## src/rtl/ula_multiciclo.sv

```systemverilog
// Registered MIPS execute-stage ALU: single-cycle logic/arithmetic ops plus
// iterative unsigned multiply (shift-add) and divide (restoring) into HI/LO.
module ula_multiciclo #(
  parameter int LARGURA      = 32,
  parameter int LARGURA_CONT = 6
) (
  input  logic               clock,
  input  logic               reset_n,
  input  logic               inicio,
  input  logic [3:0]         opCode,
  input  logic [LARGURA-1:0] operador1,
  input  logic [LARGURA-1:0] operador2,
  output logic [LARGURA-1:0] resultado,
  output logic [LARGURA-1:0] hi,
  output logic [LARGURA-1:0] lo,
  output logic               isZero,
  output logic               overflow,
  output logic               erroDiv,
  output logic               ocupado,
  output logic               pronto
);

  typedef enum logic [1:0] {OCIOSO, CALCULA, CONCLUI} estado_t;

  localparam int MSB = LARGURA - 1;

  estado_t estado, prox;

  logic [LARGURA_CONT-1:0] cont;
  logic [LARGURA-1:0]      work_hi;
  logic [LARGURA-1:0]      work_lo;
  logic [LARGURA-1:0]      operando;
  logic                    eh_div;

  logic                    aceita;
  logic                    op_longa;
  logic                    ultima;

  logic [LARGURA-1:0]      soma;
  logic [LARGURA-1:0]      dif;
  logic [LARGURA-1:0]      res_simples;
  logic                    ovf_simples;

  logic [LARGURA:0]        mult_soma;
  logic [2*LARGURA-1:0]    mult_prox;
  logic [LARGURA:0]        div_tmp;
  logic                    div_ge;
  logic [LARGURA-1:0]      div_dif;
  logic [LARGURA-1:0]      div_rem;
  logic [LARGURA-1:0]      div_q;

  assign ocupado  = (estado != OCIOSO);
  assign aceita   = inicio && (estado == OCIOSO);
  assign op_longa = (opCode == 4'b1000) || (opCode == 4'b1001);
  assign ultima   = (cont == LARGURA_CONT'(LARGURA - 1));

  assign soma = operador1 + operador2;
  assign dif  = operador1 - operador2;

  always_comb begin
    res_simples = '0;
    ovf_simples = 1'b0;
    case (opCode)
      4'b0000: res_simples = operador1 & operador2;
      4'b0001: res_simples = operador1 | operador2;
      4'b0010: begin
        res_simples = soma;
        ovf_simples = (operador1[MSB] == operador2[MSB]) && (soma[MSB] != operador1[MSB]);
      end
      4'b0110: begin
        res_simples = dif;
        ovf_simples = (operador1[MSB] != operador2[MSB]) && (dif[MSB] != operador1[MSB]);
      end
      4'b0111: res_simples = ($signed(operador1) < $signed(operador2)) ? LARGURA'(1) : '0;
      default: res_simples = '0;
    endcase
  end

  // Multiply: {work_hi, work_lo} is the product accumulator, multiplier in the low half.
  assign mult_soma = {1'b0, work_hi} + {1'b0, operando};
  assign mult_prox = work_lo[0] ? {mult_soma, work_lo[LARGURA-1:1]}
                                : {1'b0, work_hi, work_lo[LARGURA-1:1]};

  // Divide: work_hi is the partial remainder, work_lo shifts dividend out and
  // quotient in. A zero divisor naturally yields quotient all-ones, remainder = dividend.
  assign div_tmp = {work_hi, work_lo[LARGURA-1]};
  assign div_ge  = (div_tmp >= {1'b0, operando});
  assign div_dif = div_tmp[LARGURA-1:0] - operando;
  assign div_rem = div_ge ? div_dif : div_tmp[LARGURA-1:0];
  assign div_q   = {work_lo[LARGURA-2:0], div_ge};

  always_ff @(posedge clock or negedge reset_n) begin
    if (!reset_n) estado <= OCIOSO;
    else          estado <= prox;
  end

  always_comb begin
    prox = estado;
    case (estado)
      OCIOSO:  if (aceita && op_longa) prox = CALCULA;
      CALCULA: if (ultima) prox = CONCLUI;
      CONCLUI: prox = OCIOSO;
      default: prox = OCIOSO;
    endcase
  end

  always_ff @(posedge clock or negedge reset_n) begin
    if (!reset_n) begin
      resultado <= '0;
      hi        <= '0;
      lo        <= '0;
      isZero    <= 1'b1;
      overflow  <= 1'b0;
      erroDiv   <= 1'b0;
      pronto    <= 1'b0;
      cont      <= '0;
      work_hi   <= '0;
      work_lo   <= '0;
      operando  <= '0;
      eh_div    <= 1'b0;
    end else begin
      pronto <= 1'b0;
      case (estado)
        OCIOSO: begin
          if (aceita) begin
            erroDiv <= 1'b0;
            if (op_longa) begin
              work_hi  <= '0;
              work_lo  <= operador1;
              operando <= operador2;
              eh_div   <= opCode[0];
              cont     <= '0;
              overflow <= 1'b0;
            end else begin
              resultado <= res_simples;
              isZero    <= (res_simples == '0);
              overflow  <= ovf_simples;
              pronto    <= 1'b1;
            end
          end
        end
        CALCULA: begin
          cont <= cont + 1'b1;
          if (eh_div) {work_hi, work_lo} <= {div_rem, div_q};
          else        {work_hi, work_lo} <= mult_prox;
        end
        CONCLUI: begin
          hi        <= work_hi;
          lo        <= work_lo;
          resultado <= work_lo;
          isZero    <= (work_lo == '0);
          erroDiv   <= eh_div && (operando == '0);
          pronto    <= 1'b1;
        end
        default: ;
      endcase
    end
  end

endmodule

```

## config.mk

```make
export PLATFORM = asap7
export DESIGN_NAME = ula_multiciclo
export DESIGN_NICKNAME = d
export VERILOG_FILES = /design/src/rtl/ula_multiciclo.sv
export SDC_FILE = /design/constraint.sdc
export NUM_CORES = 1
export LEC_CHECK = 0
export BUFFER_PORTS_ARGS = -buffer_cell BUFx2_ASAP7_75t_R
export CAP_MARGIN = 25
export CORE_MARGIN = 1
export CORE_UTILIZATION = 62
export CORNER = TC
export DETAILED_ROUTE_END_ITERATION = 10
export PLACE_DENSITY = 0.87
export SETUP_SLACK_MARGIN = 40.0
export SYNTH_ARGS = -nofsm -noshare
export SYNTH_HDL_FRONTEND = slang
export SYNTH_SLANG_ARGS = --single-unit
```

## constraint.sdc

```tcl
# times in ps, capacitances in fF
create_clock -name clock -period 675 [get_ports clock]
set_input_delay 33.75 -clock clock [delete_from_list [all_inputs] [get_ports clock]]
set_output_delay 33.75 -clock clock [all_outputs]
set_load 5 [all_outputs]
```

==> results of run 1 <==
-- power by group --
group / internal [mW] / leakage, nW / switching [mW] / total [mW]
sequential: 0.514 / 33.5 / 0.274 / 0.788
combinational: 1.34 / 203 / 1.13 / 2.47
clock: 0.140 / 7.29 / 0.132 / 0.272
total: 2.00 / 244 / 1.54 / 3.53
-- layer usage --
| metal | global-route usage (%) | vias up |
|---|---|---|
| M1 | - | 8566 |
| M2 | 35.65 | 13290 |
| M3 | 31.73 | 2359 |
| M4 | 3.288 | 245 |
| M5 | 3.431 | 8 |
| M6 | 0 | 2 |
| M7 | 0.07652 | - |
-- kinds of logic after synthesis --
group           after synthesis  synth area share (%)
compound gates              715                 26.94
simple gates                694                 20.54
buf+inv                     435                 8.563
xor+xnor                    236                 12.53
flops                       205                 25.61
fa+ha+maj                   132                 5.805
other cells                   1               0.01442
-- how the worst max path moves through the flow --
stage | depth (start not counted) | endpoint | startpoint | slack, ps
after floorplan | 15 | work_hi[29] | work_hi[0] | 176
final | 12 | work_hi[18] | work_hi[1] | 97
after CTS | 12 | work_hi[18] | operando[3] | 109
after global routing | 12 | work_hi[18] | work_hi[1] | 90
after detailed placement | 12 | work_hi[18] | work_hi[1] | 114
after global placement | 12 | work_hi[18] | operando[3] | 125
-- metrics by stage --
step	power (mW)	cell area [um2]
after global routing	3.628	323.1
after floorplan	2.981	312.3
after global placement	3.181	316.5
after detailed placement	3.223	316.5
after CTS	3.498	323.1
final	3.534	323.1
-- Yosys cell counts (69+ instances only) --
| library cell | count |
|---|---|
| AND2x2_ASAP7_75t_R | 201 |
| AND3x1_ASAP7_75t_R | 73 |
| AO21x1_ASAP7_75t_R | 208 |
| BUFx2_ASAP7_75t_R | 154 |
| DFFASRHQNx1_ASAP7_75t_R | 205 |
| INVx1_ASAP7_75t_R | 238 |
| MAJx2_ASAP7_75t_R | 128 |
| NAND2x1_ASAP7_75t_R | 123 |
| NOR2x1_ASAP7_75t_R | 69 |
| OA211x2_ASAP7_75t_R | 85 |
| OA21x2_ASAP7_75t_R | 143 |
| OR2x2_ASAP7_75t_R | 80 |
| OR3x1_ASAP7_75t_R | 80 |
| XNOR2x2_ASAP7_75t_R | 147 |
| XOR2x2_ASAP7_75t_R | 78 |
-- worst reg2reg max path, stage by stage (launching register included) --
cell	delay (ps)
DFFASRHQNx1_ASAP7_75t_R	98
INVx1_ASAP7_75t_R	49
OA211x2_ASAP7_75t_R	40
OA221x2_ASAP7_75t_R	28
OR4x1_ASAP7_75t_R	24
AND3x1_ASAP7_75t_R	39
AO211x2_ASAP7_75t_R	40
AO31x2_ASAP7_75t_R	77
BUFx3_ASAP7_75t_R	61
AOI21x1_ASAP7_75t_R	18
OR3x1_ASAP7_75t_R	31
OA211x2_ASAP7_75t_R	38
NOR2x1_ASAP7_75t_R	13
-- state kept, by name (all words and copies together) (netlist names) --
name / flops
hi: 32
lo: 32
operando: 32
resultado: 32
work_hi: 32
work_lo: 32
cont: 6
estado: 2
eh_div: 1
erroDiv: 1
isZero: 1
overflow: 1
pronto: 1
-- layout make-up --
cell class,count,area share (%)
Clock buffer,17,1.358
Clock inverter,4,0.1309
Tap cell,162,1.462
Timing Repair Buffer,216,5.108
Sequential cell,205,24.05
Tie cell,205,2.775
Multi-Input combinational cell,1777,61.80
Inverter,243,3.316
-- what timing repair did --
action / 4_1_cts / 5_1_grt
setup buffers: 0 / 0
endpoints found under the hold margin: 79 / 0
hold buffers: 23 / 0
==> summary by stage, run 1 <==
Status
The run finished with clean final reports.

Global route
For this run the aggregate overflow at the end of global routing stands at 0. Entering global routing, the biggest net connects 144 pins. The wire length of the first global-routing pass is 11500 um. Global routing used 15.19% of the available tracks.

The number of global-route vias before repair came to 21280.

Place
OpenSTA, run right after detailed placement, puts the worst setup slack at 113.6 ps. Detailed placement ended at an HPWL of 5824 um. The number of placed instances with taps included is 2785.

The congestion estimate from routability-driven global placement came to 0.6343. Buffers placed on the I/O ports in this run total 171.

STA
The worst path in the final design needs a cycle of 578.0 ps, including I/O delays and setup. Hold timing on the final database bottoms out at a slack of 1.301 ps. The final number of max-transition violations is 0. Setup repair after global routing left no endpoint under its margin. Setup violations remaining at the end of the flow were counted as 0. Dividing the final minimum period by the clock period gives 85.63%. Between clock sinks in the finished design, the worst skew comes to 8.360 ps.

The count of endpoints failing hold in the final timing report is 0. The normalized max-slew margin is 10.29%. The worst-margin pin slew is 287.1 ps. In the post-route analysis, the smallest setup slack over all paths is 96.98 ps. The achievable clock frequency is 1730 MHz.

The total negative slack for setup checks is 0 ps.

Critical path
The flop-to-flop setup slack is 97 ps. STA classifies the critical path endpoint as a register. The critical register-to-register path endpoint is work_hi[18]. Traced cell by cell, the critical path runs through INVx1 -> OA211x2 -> OA221x2 -> OR4x1 -> AND3x1 -> AO211x2 -> AO31x2 -> BUFx3 -> AOI21x1 -> OR3x1 -> OA211x2 -> NOR2x1. Data on the critical path arrives at its endpoint at 638 ps. Among all stages on the critical path, the largest delay is contributed by DFFASRHQNx1_ASAP7_75t_R. The worst setup path is launched from a register.

The largest single stage delay on the critical path is 98 ps. The maximum fanout count along the critical path is 29. The total buffers and inverters traversed by the critical path is 2. The cell with the most instances on the worst path is OA211x2_ASAP7_75t_R. The startpoint of the worst-slack reg-to-reg timing path is work_hi[1]. The cell family with the largest share of critical-path delay is compound AO/OA/AOI/OAI gates. The worst register-to-register path has a depth of 12.

The required time at the worst-slack endpoint is 735 ps. By startpoint and endpoint, the worst setup path is classified as reg2reg.

Die
The floorplan row count is 81. The area inside the core boundary is 483.0 um2. The die is 24.12 um wide. Once the floorplan was initialized, standard cells occupied 62.82% of the core. The floorplan step defined a die boundary enclosing 581.9 um2. The I/O pin total is 172.

The die boundary height is 24.12 um.

Synth
The synthesized netlist contains 47 unique library cells. The synthesized design contains 205 register bits. For this run, the number of Yosys warnings is 1. The average cell area after synthesis is 0.1255 um2. The most frequently used flop master after synthesis is DFFASRHQNx1_ASAP7_75t_R. The share of the synthesized area in the top cell type is 25.61%. The cell type contributing the most total cell area after synthesis is DFFASRHQNx1_ASAP7_75t_R. For this run, asynchronously set or reset flops after synthesis account for 100.0%.

The total standard cell area after synthesis is 303.4 um2. Sequential cells were found to cover 25.61% of the synthesized design area. The number of cells produced by synthesis is 2418. By area the synthesized netlist is led by DFFASRHQNx1_ASAP7_75t_R 26%, XNOR2x2_ASAP7_75t_R 7.8%, AO21x1_ASAP7_75t_R 6.0%.

Detailed routing
Signal routing reaches up to M7. The number of detailed-routing iterations run before antenna repair is 6. In the detailed route, the total length drawn on M3 is 3781 um. For this block, the initial DRC count from the detailed router was 724. The M4 routed wirelength is 1225 um.

The final layout contains routed wiring with a total length of 7638 um. For this block, wires on M2 add up to 2352 um. After detailed routing, the number of vias per cell comes to 8.649.

The detail route stage leaves a number of antenna-violating nets equal to 0. For this block, the via count after detailed routing is 24470. After detailed routing, the number of remaining DRC violations is 0. Dividing the detail-routed wire length by the instance count gives 2.700 um.

Clocking
Clock-pin slew was measured on the worst setup and hold paths at 19 ps. The tree is rooted in a BUFx8_ASAP7_75t_R. CTS built an H-tree with a depth of 1.

The TritonCTS clock tree is done. The total number of clock tree sinks is 205. The clock latency at the later pin of the worst-skew pair is 83 ps. In this run the deepest clock path goes through 3 buffers. Clock tree synthesis inserted a total of 13 buffers.

Power
The maximum VDD drop is 7.894 mV. The static leakage power is 244.2 nW. The ratio of total power to cell area is 10940 mW/mm2.

Worst hold path
The sink of the worst hold path is operando[27]. In this run the most critical hold path is launched from operador2[27]. The number of cells traversed by the worst hold path is 3. The tightest min-delay check is of the in2reg type.

Layout
Counting the fill cells in the layout gives 2424. The area growth from synthesis to layout is 6.492%. The total area of multi-input combinational cells is 199.7 um2. The repair_antennas step left the layout with diodes totalling 0. The final net count is 2736. Registers take 77.71 um2. The share of layout cells above drive strength 1 is 43.72%. The leading cell type in the layout, fill and taps excluded is INVx1_ASAP7_75t_R. In the layout the commonest cells are 237 x INVx1_ASAP7_75t_R, 208 x AO21x1_ASAP7_75t_R, 205 x DFFASRHQNx1_ASAP7_75t_R, 205 x TIEHIx1_ASAP7_75t_R, 201 x AND2x2_ASAP7_75t_R. The core occupancy in the finished layout is 66.90%. The number of non-filler instances in the completed layout is 2829.

Job
The number of max-cap violations is 0.
(Power assumes the default switching activity.)
==> inputs of run 2 (changes only) <==
Settings changed: CORE_UTILIZATION 62 to 50, PLACE_DENSITY 0.87 to 0.73.
==> summary by stage, run 2 (synthesized netlist as in run 1, its figures left out) <==
Clocking
The setup fix buffers added after clock tree synthesis is 0 (unchanged). TritonCTS built the clock tree. The depth of the CTS H-tree is 1 (unchanged). The root buffer cell is BUFx8_ASAP7_75t_R. The worst-case clock buffer depth came to 3 (unchanged). The total number of clock tree sinks is 205 (unchanged). The count of instances resized after the clock tree is built is 0.

The clock latency at the later pin of the worst-skew pair is 83 ps (about the same). The hold buffer count at CTS came to 20 (-13%). The total clock buffers created by CTS was 13 (unchanged). The clock slew at the register clock pins of the worst setup and hold paths is 19 ps (about the same).

Global route
The largest net degree at the start of global routing is 89 (-38%). The overall routing resource usage was 12.99% (-2.2 points). The final global-route overflow total was 0 (unchanged). The number of global-route vias before repair was 20970 (-1.4%). The wire length of the first global-routing pass is 11750 um (+2.2%).

Power
The part of the power in combinational logic came to 70.1% (about the same). The ratio of total power to cell area came to 10920 mW/mm2 (-0.17%). The static leakage power is 244.0 nW (about the same). The sequential share of power came to 22.2% (about the same).

The switching power came to 1.545 mW (+0.47%). The total chip power is 3.538 mW (+0.10%). The cell-internal power was 1.993 mW (-0.18%). The clock group share of total power came to 7.7% (about the same). The maximum VDD drop is 4.456 mV (-44%). The share of total power consumed by net switching is 43.67% (+0.16 points).

Layout
The library cells used most frequently in the layout, excluding fill and tap cells, are 237 x INVx1_ASAP7_75t_R, 208 x AO21x1_ASAP7_75t_R, 205 x DFFASRHQNx1_ASAP7_75t_R, 205 x TIEHIx1_ASAP7_75t_R, 201 x AND2x2_ASAP7_75t_R. The count of antenna diodes in the layout was 0 (unchanged). The post-route standard cell area excluding fillers is 324.0 um2 (+0.28%). The final net count came to 2740 (+0.15%). The number of non-filler instances in the completed layout is 2851 (+0.78%). The area growth from synthesis to final layout is 6.785%.

The share of layout cells above drive strength 1 is 43.80% (+0.084 points). The library cell used most frequently in the layout, excluding fill and tap cells, is INVx1_ASAP7_75t_R. The fill cell instance count of the final layout is 3136 (+29%). The core occupancy in the finished layout came to 54.27% (-13 points).

Worst hold path
The min-delay analysis places its worst path in the category in2reg.

Critical path
The data arrival time of the critical path is 617 ps (-21 ps). The largest individual stage delay along the critical path comes from the cell DFFASRHQNx1_ASAP7_75t_R. The worst setup path is captured at a register. The maximum fanout count along the critical path is 20 (-31%). The worst setup path is launched from a register. The required time at the worst-slack endpoint is 735 ps (about the same). The delay contributed by the slowest stage of the critical path is 99 ps (about the same). The critical path goes through INVx1 -> OA211x2 -> OA221x2 -> OR4x1 -> AND3x1 -> AO211x2 -> AO31x2 -> BUFx3 -> AND2x2 -> XNOR2x2 -> AO21x1 -> OAI22x1. The worst setup path is of the reg2reg kind.

Detailed routing
The number of vias per cell came to 8.458 (-2.2%). The routed length per placed instance is 2.793 um (+3.5%). The via count came to 24110 (-1.4%).

The M4 routed wirelength is 1086 um (-11%). The detailed-routing wirelength on M2 is 2723 um (+16%). The number of detailed-routing iterations run before antenna repair is 4 (-2). The post-detailed-route DRC marker count was 0 (unchanged).

The antenna violation net count after detailed routing is 0 (unchanged). The final routed wirelength across all metal layers was 7963 um (+4.3%). The DRC marker count from the first detailed-route iteration came to 647 (-11%). The routed length on M3 is 3915 um (+3.5%).

Place
The final HPWL from detailed placement is 6037 um (+3.7%). The worst slack after detailed placement was 132.3 ps (+18.69 ps). The number of placed instances with taps included came to 2809 (+0.86%).

The cell area after placement is 317.3 um2 (+0.26%). The number of buffers added on ports is 171 (unchanged). The routability congestion estimate is 0.6285 (-0.91%).

Die
The floorplan row count came to 90 (+11%). The I/O pin total is 172 (unchanged). The die outline area is 709.4 um2 (+22%). The die span in x is 26.63 um (+10%).

The area inside the core boundary is 597.1 um2 (+24%). The die boundary height came to 26.63 um (+10%). The initial standard-cell utilization of the core is 50.82% (-12 points).

STA
The count of endpoints failing hold in the final timing report was 0 (unchanged). The worst-margin pin slew is 266.6 ps (-20.51 ps). Setup repair after global routing left no endpoint under its margin.

The setup violation total in the final timing report is 0 (unchanged). The normalized max-slew margin came to 16.70% (+6.4 points). The total negative slack for setup checks was 0 ps (unchanged).

The worst slack on hold paths was 2.798 ps (+1.497 ps). The worst clock skew is 8.393 ps (+0.03303 ps). The worst setup slack after layout is 118.5 ps (+21.47 ps). The share of the clock period used by the worst path came to 82.45% (-3.2 points).

The achievable clock frequency is 1797 MHz (+3.9%). The post-route minimum period is 556.5 ps (-21.47 ps). The final number of max-transition violations is 0 (unchanged).

Status
The flow ran to the end, and the final reports show no timing, DRC or antenna violations.

Job
The number of max-cap violations is 0 (unchanged).
==> run 2: cell count changes in the layout (fill, tap and decap cells not counted), sizes merged <==
cell | before | now
BUF | 233 | 235
CKINVDC | 0 | 2
==> run 2: final timing paths <==
path	from	to	slack, ps	cells past startpoint
worst min-delay path	operador2[25]	operando[25]	3	3
worst max-delay path	work_hi[1]	work_hi[0]	118	12
worst min register to register	cont[5]	cont[5]	71	2
min in group asynchronous	reset_n	operando[9]	8	3
worst max register to register	work_hi[1]	work_hi[0]	118	12
max in group asynchronous	reset_n	isZero	571	3
==> run 2: per-layer routing <==
layer	vias to the layer above	global-route usage [%]	part of all wire [%]
M1	8576	-	-
M2	13370	31.36	34
M3	1961	26.73	49
M4	200	2.547	14
M5	8	2.553	2.9
M6	0	0	0.050
M7	-	0	0
==> run 2: power by group through the flow <==
stage	logic, mW	clock network (mW)	registers (mW)
6_report	2.48	0.272	0.785
5_1_grt	2.56	0.283	0.794
4_1_cts	2.46	0.272	0.779
3_5_place_dp	2.45	0	0.786
3_3_place_gp	2.43	0	0.781
2_1_floorplan	2.36	0	0.619
==> run 2: area by class of cell <==
cell class	count	area, um2	share of cell area [%]
multi-input cells	1777	199.7	61.63
tie cells	205	8.967	2.767
flip-flops and latches	205	77.71	23.98
inverters	243	10.72	3.307
repair buffers	220	16.55	5.107
clock buffers	15	4.112	1.269
clock inverters	6	1.021	0.3150
well taps	180	5.249	1.620
==> run 2: worst max-delay path, delay by kind of cell, from the launching register on <==
family / cells / cell delay, ps
compound gates: 6 / 204
simple gates: 3 / 92
xor+xnor: 1 / 34
flops: 1 / 99
buf+inv: 2 / 98
==> inputs of run 3 (changes only) <==
Clock period 675 ps to 520 ps, I/O delays scaled along.
==> summary by stage, run 3 (synthesized netlist as in run 1, its figures left out) <==
Critical path
In this run the critical register-to-register path is captured at work_hi[30]. The total buffers and inverters traversed by the critical path is 2 (unchanged). The flop-to-flop setup slack is 31 ps (-87 ps).

The critical path goes through INVx1 -> AND2x4 -> FAx1 -> INVx1 -> MAJx2 -> AO221x1 -> AOI21x1 -> AO211x2 -> AO221x1 -> AO21x2 -> AO21x1 -> XNOR2x2 -> AO21x1 -> OA211x2 -> NOR2x1. The slowest stage of the critical path is the DFFASRHQNx1_ASAP7_75t_R cell. The worst setup path category is reg2reg.

The maximum fanout count along the critical path is 4 (-80%). The critical path ends at work_hi[30]. STA classifies the critical path endpoint as a register.

The required time at the worst-slack endpoint is 581 ps (-154 ps). The number of gates on the worst path with buffers counted is 15 (+3). The cell family with the largest share of critical-path delay is compound AO/OA/AOI/OAI gates.

The count of cells along the worst register-to-register path is 15 (+3). The type of origin of the critical path is a register. The worst setup path startpoint is operando[0]. The delay contributed by the slowest stage of the critical path is 62 ps (-38 ps). The startpoint of the worst-slack reg-to-reg timing path is operando[0].

The data arrival time of the critical path is 550 ps (-66 ps).

STA
The post-route minimum period is 488.8 ps (-67.72 ps). The final number of max-transition violations was 0 (unchanged). The worst clock skew is 9.494 ps (+1.101 ps). The achievable clock frequency is 2046 MHz (+14%).

Setup repair after global routing could not meet its margin everywhere. The setup violation total in the final timing report is 0 (unchanged). The worst-margin pin slew was 216.8 ps (-49.79 ps). The count of endpoints failing hold in the final timing report came to 0 (unchanged).

The normalized max-slew margin is 32.25% (+16 points). The total negative slack for setup checks was 0 ps (unchanged). The share of the clock period used by the worst path was 94.00% (+12 points).

Layout
The share of layout cells above drive strength 1 was 46.82% (+3.0 points). The count of antenna diodes in the layout is 0 (unchanged). The library cells used most frequently in the layout, excluding fill and tap cells, are 236 x INVx1_ASAP7_75t_R, 229 x BUFx2_ASAP7_75t_R, 207 x AO21x1_ASAP7_75t_R. The final net count is 2885 (+5.3%).

The fill cell instance count of the final layout is 3165 (+0.92%). The area growth from synthesis to layout is 11.03%. Leaving out fill and tap cells, the most frequent cell in the layout is INVx1_ASAP7_75t_R.

Clocking
The total number of clock tree sinks is 205 (unchanged). The clock slew at the register clock pins of the worst setup and hold paths is 21 ps (+2 ps). The TritonCTS clock tree is done. The depth of the CTS H-tree is 1 (unchanged). The worst-case clock buffer depth is 3 (unchanged). In this run the clock root is driven by a BUFx8_ASAP7_75t_R. The clock latency at the later pin of the worst-skew pair is 86 ps (+2 ps). The total clock buffers created by CTS came to 13 (unchanged).

Global route
The overall routing resource usage is 13.38% (+0.39 points). The final global-route overflow total is 0 (unchanged). The number of global-route vias before repair is 21720 (+3.6%). The wire length of the first global-routing pass is 12110 um (+3.0%). The largest net degree at the start of global routing is 90 (+1.1%).

Die
The die outline area is 709.4 um2 (unchanged). The floorplan row count came to 90 (unchanged). The initial standard-cell utilization of the core is 50.82% (unchanged).

The I/O pin total is 172 (unchanged). The die span in x was 26.63 um (unchanged). The area inside the core boundary is 597.1 um2 (unchanged).

The die boundary height was 26.63 um (unchanged).

Detailed routing
The DRC marker count from the first detailed-route iteration is 676 (+4.5%). The post-detailed-route DRC marker count came to 0 (unchanged). The antenna violation net count after detailed routing is 0 (unchanged). The number of vias per cell is 8.222 (-2.8%). The final routed wirelength across all metal layers came to 8089 um (+1.6%). The number of detailed-routing iterations run before antenna repair is 5 (+1). The routed length per placed instance is 2.699 um (-3.4%).

The via count is 24640 (+2.2%).

Job
The number of max-cap violations is 0 (unchanged).

Status
The flow ran to the end, and the final reports show no timing, DRC or antenna violations.

Power
The static leakage power is 260.8 nW (+6.9%). The total chip power is 4.811 mW (+36%). The ratio of total power to cell area is 14280 mW/mm2 (+31%). The maximum VDD drop was 5.242 mV (+18%).

Worst hold path
The class of the tightest hold or removal check is in2reg.

Place
The number of buffers added on ports was 171 (unchanged). The final HPWL from detailed placement is 6245 um (+3.4%). The routability congestion estimate was 0.6249 (-0.57%).
## run 3: cell count changes in the layout (fill, tap and decap cells not counted), moves of 2 or more
cell	change
BUFx6f_ASAP7_75t_R	+11
BUFx3_ASAP7_75t_R	+98
AND2x2_ASAP7_75t_R	-2
AND2x4_ASAP7_75t_R	+2
BUFx2_ASAP7_75t_R	+38
## run 3: worst min-delay path by stage
stage,startpoint,to,slack [ps],cells past startpoint
detailed placement,reset_n,hi[8],50,1
global route,operador2[18],operando[18],0.4,3
global placement,reset_n,hi[5],50,1
CTS,operador2[15],operando[15],0.004,3
floorplan,reset_n,isZero,-0.7,0
finish,operador1[10],work_lo[10],3,4
## run 3: per-layer routing
layer  part of all wire [%]  routed length (um)  vias to the layer above  track usage [%]
M5                      2.2                 177                        0            1.991
M4                       14                1135                      184            3.348
M2                       34                2746                    13620            31.44
M1                        -                   -                     8863                -
M6                        0                   0                        0                0
M3                       50                4029                     1973            28.16
M7                        0                   0                        -                0
## run 3: repair_timing
action	4_1_cts	5_1_grt
pin swaps	19	21
hold endpoints to repair	128	1
hold buffers	57	1
setup buffers	27	9
setup endpoints to repair	19	18
## run 3: worst reg2reg max path, stage delays in order, from the launching register on
cell and delay (ps):
DFFASRHQNx1_ASAP7_75t_R 62, INVx1_ASAP7_75t_R 16, AND2x4_ASAP7_75t_R 23, FAx1_ASAP7_75t_R 27, INVx1_ASAP7_75t_R 17, MAJx2_ASAP7_75t_R 33
AO221x1_ASAP7_75t_R 34, AOI21x1_ASAP7_75t_R 20, AO211x2_ASAP7_75t_R 34, AO221x1_ASAP7_75t_R 39, AO21x2_ASAP7_75t_R 31, AO21x1_ASAP7_75t_R 26
XNOR2x2_ASAP7_75t_R 36, AO21x1_ASAP7_75t_R 19, OA211x2_ASAP7_75t_R 37, NOR2x1_ASAP7_75t_R 11
## run 3: through the flow
stage	utilization, %	cell area, um2	setup WS, ps	std cells	hold slack, ps
6_report	56.42	336.9	31.18	2997	3.322
5_1_grt	56.42	336.9	18.14	2997	0.4486
4_1_cts	56.26	335.9	34.97	2987	0.004087
3_5_place_dp	54.26	324.0	19.87	2881	49.68
3_3_place_gp	54.26	324.0	24.64	2881	49.67
2_1_floorplan	-	312.5	24.26	2622	-0.6676
## run 3: layout make-up
cell class	count	area, um2	area share (%)
clock inverters	4	0.5249	0.1558
well taps	180	5.249	1.558
tie cells	205	8.967	2.662
clock buffers	18	4.461	1.324
inverters	243	10.73	3.185
multi-input cells	1777	199.8	59.32
repair buffers	365	29.41	8.729
flip-flops and latches	205	77.71	23.07
## run 3: report_power, final
part | leakage, nW | switching (mW) | total (mW) | internal [mW]
combinational | 220 | 1.64 | 3.55 | 1.92
clock | 7.54 | 0.175 | 0.359 | 0.185
sequential | 33.5 | 0.231 | 0.898 | 0.667
